===== config.mk =====
export PLATFORM = asap7
export DESIGN_NAME = mips_run_controller
export DESIGN_NICKNAME = d
export VERILOG_FILES = /design/src/rtl/mips_run_controller.sv
export SDC_FILE = /design/constraint.sdc
export NUM_CORES = 1
export LEC_CHECK = 0
export ABC_AREA = 1
export BUFFER_PORTS_ARGS = -buffer_cell BUFx3_ASAP7_75t_R
export CAP_MARGIN = 20
export CORE_AREA = 2 2 17.9 16.5
export CORNER = TC
export DETAILED_ROUTE_END_ITERATION = 6
export DIE_AREA = 0 0 19.9 18.5
export PLACE_DENSITY = 0.52
export SYNTH_ARGS = -nofsm -noshare
export SYNTH_HDL_FRONTEND = slang
export SYNTH_SLANG_ARGS = --single-unit

===== constraint.sdc =====
# times in ps, capacitances in fF
create_clock -name clock -period 889 [get_ports clock]
set_clock_uncertainty 5 [all_clocks]
set_input_delay 133.35 -clock clock [delete_from_list [all_inputs] [get_ports clock]]
set_output_delay 133.35 -clock clock [all_outputs]
set_load 1 [all_outputs]

===== src/rtl/mips_run_controller.sv =====
// Run/step sequencer gating mips_core via a registered clock-enable: free-run, single-step, run-N.
// Latency: start to first core_en is one cycle; all outputs registered; no backpressure, host polls busy/done.
module mips_run_controller #(
  parameter int PC_W           = 32,
  parameter int CYCLE_W        = 16,
  parameter int DEFAULT_CYCLES = 9,
  parameter int STALL_CYCLES   = 2
) (
  input  logic               clock,
  input  logic               reset_n,
  input  logic               start,
  input  logic [1:0]         mode,
  input  logic [CYCLE_W-1:0] cycle_limit,
  input  logic               step_req,
  input  logic               abort,
  input  logic [PC_W-1:0]    core_pc,
  input  logic               core_halt,
  output logic               core_en,
  output logic               busy,
  output logic               done,
  output logic [1:0]         done_cause,
  output logic [CYCLE_W-1:0] cycles_run,
  output logic [PC_W-1:0]    last_pc
);

  localparam int SW = (STALL_CYCLES < 2) ? 1 : $clog2(STALL_CYCLES + 1);
  localparam logic [SW-1:0] STALL_MAX = SW'(STALL_CYCLES);

  localparam logic [1:0] CAUSE_LIMIT = 2'd0;
  localparam logic [1:0] CAUSE_HALT  = 2'd1;
  localparam logic [1:0] CAUSE_ABORT = 2'd2;
  localparam logic [1:0] CAUSE_ERR   = 2'd3;

  typedef enum logic [2:0] {IDLE, RUN, STEP_WAIT, STEP, DONE} state_t;

  state_t             state, state_nxt;
  logic [1:0]         mode_q, mode_nxt;
  logic [CYCLE_W-1:0] limit_q, limit_nxt;
  logic [SW-1:0]      stall_q, stall_nxt, stall_inc;
  logic [CYCLE_W-1:0] cycles_nxt, cycles_sat, limit_eff, run_limit;
  logic [CYCLE_W:0]   cycles_inc;
  logic [PC_W-1:0]    last_pc_nxt;
  logic [1:0]         cause_nxt, term_cause;
  logic               core_en_nxt, busy_nxt, done_nxt;
  logic               halt_hit, limit_hit, term;

  always_ff @(posedge clock or negedge reset_n) begin
    if (!reset_n) begin
      state      <= IDLE;
      mode_q     <= 2'd0;
      limit_q    <= '0;
      stall_q    <= '0;
      core_en    <= 1'b0;
      busy       <= 1'b0;
      done       <= 1'b0;
      done_cause <= CAUSE_LIMIT;
      cycles_run <= '0;
      last_pc    <= '0;
    end else begin
      state      <= state_nxt;
      mode_q     <= mode_nxt;
      limit_q    <= limit_nxt;
      stall_q    <= stall_nxt;
      core_en    <= core_en_nxt;
      busy       <= busy_nxt;
      done       <= done_nxt;
      done_cause <= cause_nxt;
      cycles_run <= cycles_nxt;
      last_pc    <= last_pc_nxt;
    end
  end

  always_comb begin
    cycles_inc = {1'b0, cycles_run} + (CYCLE_W+1)'(1);
    cycles_sat = (&cycles_run) ? cycles_run : cycles_inc[CYCLE_W-1:0];
    limit_eff  = (cycle_limit == '0) ? CYCLE_W'(DEFAULT_CYCLES) : cycle_limit;
    // Free-run has no user budget; it stops just before the counter saturates.
    run_limit  = (mode_q == 2'd0) ? {CYCLE_W{1'b1}} : limit_q;
    stall_inc  = (core_pc == last_pc) ? (stall_q + SW'(1)) : '0;
    halt_hit   = core_halt || (stall_inc == STALL_MAX);
    limit_hit  = (cycles_inc == {1'b0, run_limit});

    term       = 1'b1;
    term_cause = CAUSE_LIMIT;
    if (abort)          term_cause = CAUSE_ABORT;
    else if (halt_hit)  term_cause = CAUSE_HALT;
    else if (limit_hit) term_cause = CAUSE_LIMIT;
    else                term       = 1'b0;

    state_nxt   = state;
    mode_nxt    = mode_q;
    limit_nxt   = limit_q;
    stall_nxt   = stall_q;
    cycles_nxt  = cycles_run;
    last_pc_nxt = last_pc;
    cause_nxt   = done_cause;
    core_en_nxt = 1'b0;

    if (core_en) begin
      cycles_nxt  = cycles_sat;
      last_pc_nxt = core_pc;
      stall_nxt   = stall_inc;
    end

    case (state)
      IDLE, DONE: begin
        if (start) begin
          mode_nxt   = mode;
          limit_nxt  = limit_eff;
          cycles_nxt = '0;
          stall_nxt  = '0;
          cause_nxt  = CAUSE_LIMIT;
          case (mode)
            2'd1: state_nxt = STEP_WAIT;
            2'd3: begin
              state_nxt = DONE;
              cause_nxt = CAUSE_ERR;
            end
            default: begin
              state_nxt   = RUN;
              core_en_nxt = 1'b1;
            end
          endcase
        end
      end
      RUN: begin
        if (term) begin
          state_nxt = DONE;
          cause_nxt = term_cause;
        end else begin
          core_en_nxt = 1'b1;
        end
      end
      STEP_WAIT: begin
        if (abort) begin
          state_nxt = DONE;
          cause_nxt = CAUSE_ABORT;
        end else if (step_req) begin
          state_nxt   = STEP;
          core_en_nxt = 1'b1;
        end
      end
      STEP: begin
        if (term) begin
          state_nxt = DONE;
          cause_nxt = term_cause;
        end else begin
          state_nxt = STEP_WAIT;
        end
      end
      default: state_nxt = IDLE;
    endcase

    busy_nxt = (state_nxt == RUN) || (state_nxt == STEP_WAIT) || (state_nxt == STEP);
    done_nxt = (state_nxt == DONE);
  end

endmodule


==> results.cfg, run 1 <==
[outcome]
outcome = finished clean

[logic_synthesis]
post-synth-top-area-fraction_pct = 35.9
ys_top_cells_by_area = DFFASRHQNx1, NOR2x1, AO21x1
ys_seq_area_share_pct = 35.9
ys.flop_type = DFFASRHQNx1
synthTopCellsByCount = INVx1, NOR2x1, DFFASRHQNx1
synthCells = 600
syn_avg_cell_area_um2 = 0.130
synth_area_um2 = 78.1
yosys_warnings = 1
async_flop_share_pct = 100
synth-seq-cells = 74
post-synth-top-area-cell = DFFASRHQNx1
yosysMostFrequentCell = INVx1
synth_cell_types = 35

[sta]
finalHoldViolCount = 0
fin_hold_ws_ps = 53.8
finalCritPeriodShare_pct = 50.1
timing.fmax_mhz = 2250
rsz0062_at_grt = no
drv_slew = 0
period_minus_slack_ps = 445
setup_viol_count_final = 0
finalSetupTns_ps = 0
slew_headroom_pct = 22.0
worst_slew_pin_slew_ps = 249

[power]
internal_power_uw = 289
p_per_area_nw_per_um2 = 5200
sw_frac_of_total_pct = 41.0
p_leak_nw = 62.2
power_frac_clock_pct = 14.3
p_comb_share_pct = 52.2
peakVddDrop_uv = 1580
p_sw_uw = 201
seqPwrFrac_pct = 33.4

[final_layout]
multiInputGateArea_um2 = 43.9
layout-area-overhead-vs-synth_pct = 20.9
antenna_cells = 0
seqCellArea_um2 = 28.1
nets = 829
drive_gt1_share_pct = 29.6
nFillCells = 1202

[global_routing]
grt_pass1_vias = 5368
grt_pass1_wl_mm = 2.82
gr-total-overflow = 0
track_usage_pct = 6.00
grt_max_degree = 75

[placement]
place_hpwl_mm = 1.41
port_buffers = 108
routabilityCongestion = 0.549

[worst_setup_path]
cp.depth = 8
start_kind = flop
crit_top_cell = NOR2x2
cp_num_buf_inv = 1
worstSetupEndpointType = flop
rr_worst_depth = 8
cp_top_family = simple AND/OR/NAND/NOR gates
crit_arrival_ps = 498
worst_path_max_delay_cell = DFFASRHQNx1
worstPathRequired_ps = 941
crit_path_max_incr_delay_ps = 83
crit_chain = NOR2x2 > NAND2x2 > NOR2x2 > NAND3x2 > AND2x2 > INVx1 > OR3x1 > OA211x2
path_class = reg -> reg
cp_max_fo = 15

[die]
die_w_um = 19.9
row_count = 53
io_pins = 109
dieArea_um2 = 368
core_um2 = 226
die_y_um = 18.5
initial_core_util_pct = 34.5

[clocking]
clockBufferDepth = 2
ctsResizeCount = 0
cts_tree = built
cts_root_buf = BUFx4
postCtsSetupBuffers = 0
cts_made_buffers = 9
clock-sinks = 74
htree_levels = 3
cts_hold_buffers = 0
cts.clk_slew.worst_paths_ps = 25
clk_latency_ps = 65

[routing]
ant_nets = 0
drt_iter0_markers = 69
drc = 0
routedWlPerCell_um = 2.08
dr_total_vias = 5685
via_per_inst = 6.43
wirelength_mm = 1.84
first_pass_iters = 4

[worst_hold_path]
hold_path_class = reg -> reg
hold_path_depth = 1

[flow_run]
drv_cap = 0
worst paths after layout:
kind                                            end                     from  slack, ps
max                         cycles_run[6]$_DFF_PN0_  cycles_run[0]$_DFF_PN0_        444
min in group asynchronous   last_pc[11]$_DFFE_PN0P_                  reset_n         77
min                          limit_q[3]$_DFFE_PN0P_   limit_q[3]$_DFFE_PN0P_         54
min reg2reg                  limit_q[3]$_DFFE_PN0P_   limit_q[3]$_DFFE_PN0P_         54
max in group asynchronous  cycles_run[14]$_DFF_PN0_                  reset_n        706
max reg2reg                 cycles_run[6]$_DFF_PN0_  cycles_run[0]$_DFF_PN0_        444
through the flow:
step / cells / worst slack (ps) / util [%] / power, mW / area [µm²]
3_3_place_gp: 867 / 457 / 40.7 / 0.423 / 92.2
5_1_grt: 884 / 426 / 41.7 / 0.512 / 94.3
4_1_cts: 883 / 446 / 41.5 / 0.495 / 94.0
2_1_floorplan: 673 / 505 / - / 0.360 / 81.3
6_report: 884 / 444 / 41.7 / 0.490 / 94.3
3_5_place_dp: 867 / 452 / 40.7 / 0.424 / 92.2
registers in the layout, indices dropped and copies added (netlist names):
signal      flops
done            1
limit_q        16
cycles_run     16
state           2
last_pc        32
busy            1
stall_q         2
done_cause      2
mode_q          2
worst reg2reg max path: cells and delay by family (launching register included):
kind,cells,stage delay [ps]
AOI/OAI and AO/OA,1,35
buffers and inverters,1,67
DFF,1,83
and+or+nand+nor,6,248
cell families (layout without fill, tap and decap cells):
logic type | Yosys count | after routing | synth area share [%]
AOI/OAI and AO/OA | 153 | 153 | 20.9
xor gates and xnor gates | 35 | 35 | 7.23
buffers and inverters | 119 | 224 | 7.81
DFF | 74 | 74 | 35.9
other | 1 | 74 | 0.0560
and+or+nand+nor | 218 | 218 | 28.1
metal layers:
metal  track usage (%)  wire length (µm)  share of wire, %  up-vias
M3                11.0               826                45      278
M2                13.9               760                41     3125
M4                1.98               131               7.1      100
M5                2.66               123               6.7        0
M6                   0                 0                 0        0
M7                   0                 0                 0        -
M1                   -                 -                 -     2182
placed cells by master (no fill, tap or decap), types with 2 or more instances in the layout:
master,count
BUFx3,110
INVx1,91
NOR2x1,91
DFFASRHQNx1,74
TIEHIx1,74
AO21x1,60
NAND2x1,50
XOR2x2,29
AOI21x1,28
OAI21x1,24
AND2x2,22
OA21x2,18
NAND3x1,15
BUFx4,9
NOR3x1,8
AND3x1,8
AOI22x1,7
OA211x2,7
NOR2x2,7
INVx2,5
XNOR2x2,4
AND4x1,4
NAND2x2,4
OA22x2,3
OR4x1,3
AO22x1,2
NAND3x2,2
OR3x1,2
XNOR2x1,2
AO221x1,2
INVx3,2
BUFx8,2
cell type report:
type | count | area share, %
clock inverter | 3 | 0.263
tap | 106 | 3.28
multi-input combinational | 406 | 46.5
inverter | 97 | 4.62
sequential | 74 | 29.7
tie | 74 | 3.43
clock buffer | 13 | 1.64
timing repair buffer | 111 | 10.5
power by group through the flow:
stage / clock network [mW] / registers (mW) / logic (mW)
2_1_floorplan: 0 / 0.157 / 0.202
3_3_place_gp: 0 / 0.166 / 0.257
3_5_place_dp: 0 / 0.167 / 0.257
4_1_cts: 0.0721 / 0.164 / 0.258
5_1_grt: 0.0752 / 0.167 / 0.270
6_report: 0.0701 / 0.164 / 0.256
No activity file was read; power rests on OpenSTA's default activity.
==> run 2, diff against run 1 <==
clock period = 460 ps   (was 889 ps; I/O delays follow)
==> run 2 against run 1 <==
Via count decreased by 1.2%. Die area unchanged. Combinational power increased by 96%. Critical path depth increased by 5. Core utilization increased by 0.14 points. Register-to-register slack got worse by 420 ps. First-iteration DRC count increased by 74%. Cell area increased by 0.32%. Total power increased by 91%. Critical endpoint is now done_cause[1]$_DFFE_PN0P_. Largest cell class unchanged. Highest routed layer unchanged.
==> results.cfg, run 2 (same netlist as run 1, synthesis figures left out) <==
[power]
p_comb_share_pct = 53.7
power_frac_clock_pct = 13.0
p_sw_uw = 387
peakVddDrop_uv = 2690
sw_frac_of_total_pct = 41.3
seqPwrFrac_pct = 33.3
internal_power_uw = 549
p_per_area_nw_per_um2 = 9880
p_leak_nw = 62.8

[final_layout]
antenna_cells = 0
layout_common_cells = BUFx3, NOR2x1, INVx1, DFFASRHQNx1, TIEHIx1
nets = 833
reg_top3 = last_pc x32, cycles_run x16, limit_q x16
layout-area-overhead-vs-synth_pct = 21.3
largest_reg_flops = 32
regMostFlops = last_pc
drive_gt1_share_pct = 30.1
mostFrequentLayoutCell = BUFx3
utilization_pct = 41.8
stdcell_area_um2 = 94.7

[routing]
first_pass_iters = 4
routedWlPerCell_um = 2.04
ant_nets = 0
drt_iter0_markers = 120
highest_layer = M5
wirelength_mm = 1.82
wl_m4_um = 139
via_per_inst = 6.33
dr_wl_m3_um = 816
wl_m2_um = 758
dr_total_vias = 5618
drc = 0

[die]
io_pins = 109
die_y_um = 18.5
core_um2 = 226
row_count = 53
dieArea_um2 = 368
die_w_um = 19.9
initial_core_util_pct = 34.5

[placement]
pre_cts_ws_ps = 20.6
place_hpwl_mm = 1.42
port_buffers = 108
placed_area_um2 = 92.6
routabilityCongestion = 0.553

[global_routing]
track_usage_pct = 6.02
grt_pass1_vias = 5339
gr-total-overflow = 0
grt_max_degree = 75
grt_pass1_wl_mm = 2.84

[sta]
timing.fmax_mhz = 2320
finalHoldViolCount = 0
finalCritPeriodShare_pct = 93.8
slew_headroom_pct = 42.7
setup_viol_count_final = 0
rsz0062_at_grt = no
period_minus_slack_ps = 432
drv_slew = 0
fin_hold_ws_ps = 8.92
setup_ws_ps = 28.3
worst_slew_pin_slew_ps = 183
finalSetupTns_ps = 0

[clocking]
cts_root_buf = BUFx4
htree_levels = 3
cts.clk_slew.worst_paths_ps = 27
ctsResizeCount = 0
cts_hold_buffers = 0
clock-sinks = 74
cts_made_buffers = 9
clockBufferDepth = 2
postCtsSetupBuffers = 0
cts_tree = built
clk_latency_ps = 67

[worst_setup_path]
start_kind = flop
cp_max_fo = 8
crit_arrival_ps = 473
worstSetupEndpointType = flop
rr_worst_depth = 13
worstPathRequired_ps = 502
path_class = reg -> reg

[flow_run]
drv_cap = 0

[outcome]
outcome = finished clean

[worst_hold_path]
hold_path_class = in -> async
==> run 2: worst max-delay path, stage by stage, from the launching register on <==
cell	delay [ps]
DFFASRHQNx1	85
NOR2x2	42
NAND2x2	48
NOR2x2	29
INVx4	16
NOR2x2	16
XOR2x2	40
XNOR2x1	27
INVx2	11
NAND3x1	16
OAI21x1	23
OAI21x1	23
NAND2x1	13
NAND2x1	12
==> run 2: final cells by class <==
type                       instances  area [µm²]
tie                               74        3.24
sequential                        74        28.1
timing repair buffer             115        10.5
fill                            1175         132
tap                              106        3.09
multi-input combinational        406        43.9
clock buffer                      12        1.24
clock inverter                     4       0.321
inverter                          97        4.37
==> run 2: metrics by stage <==
stage	total power, mW	instances
2_1_floorplan	0.695	673
3_3_place_gp	0.821	871
3_5_place_dp	0.823	871
4_1_cts	0.945	887
5_1_grt	0.980	888
6_report	0.935	888
==> run 2: final timing paths <==
kind / start / endpoint / slack, ps
worst max-delay path: cycles_run[0]$_DFF_PN0_ / done_cause[1]$_DFFE_PN0P_ / 28
worst min-delay path: reset_n / last_pc[25]$_DFFE_PN0P_ / 9
worst max register to register: cycles_run[0]$_DFF_PN0_ / done_cause[1]$_DFFE_PN0P_ / 28
worst min register to register: limit_q[3]$_DFFE_PN0P_ / limit_q[3]$_DFFE_PN0P_ / 54
max in group asynchronous: reset_n / limit_q[1]$_DFFE_PN0P_ / 337
min in group clock: cycle_limit[6] / limit_q[6]$_DFFE_PN0P_ / 13
==> run 2: power by group through the flow <==
stage / clock [mW] / sequential (mW) / combinational [mW]
after floorplan: 0 / 0.304 / 0.391
after global placement: 0 / 0.316 / 0.505
after detailed placement: 0 / 0.317 / 0.506
after CTS: 0.125 / 0.312 / 0.508
after global routing: 0.131 / 0.317 / 0.532
final: 0.122 / 0.311 / 0.503
==> run 2: metal layers <==
layer | vias to the layer above | global-route usage [%]
M1 | 2191 | -
M4 | 90 | 2.19
M6 | 0 | 0
M3 | 242 | 11.0
M5 | 0 | 2.33
M2 | 3095 | 14.0
M7 | - | 0
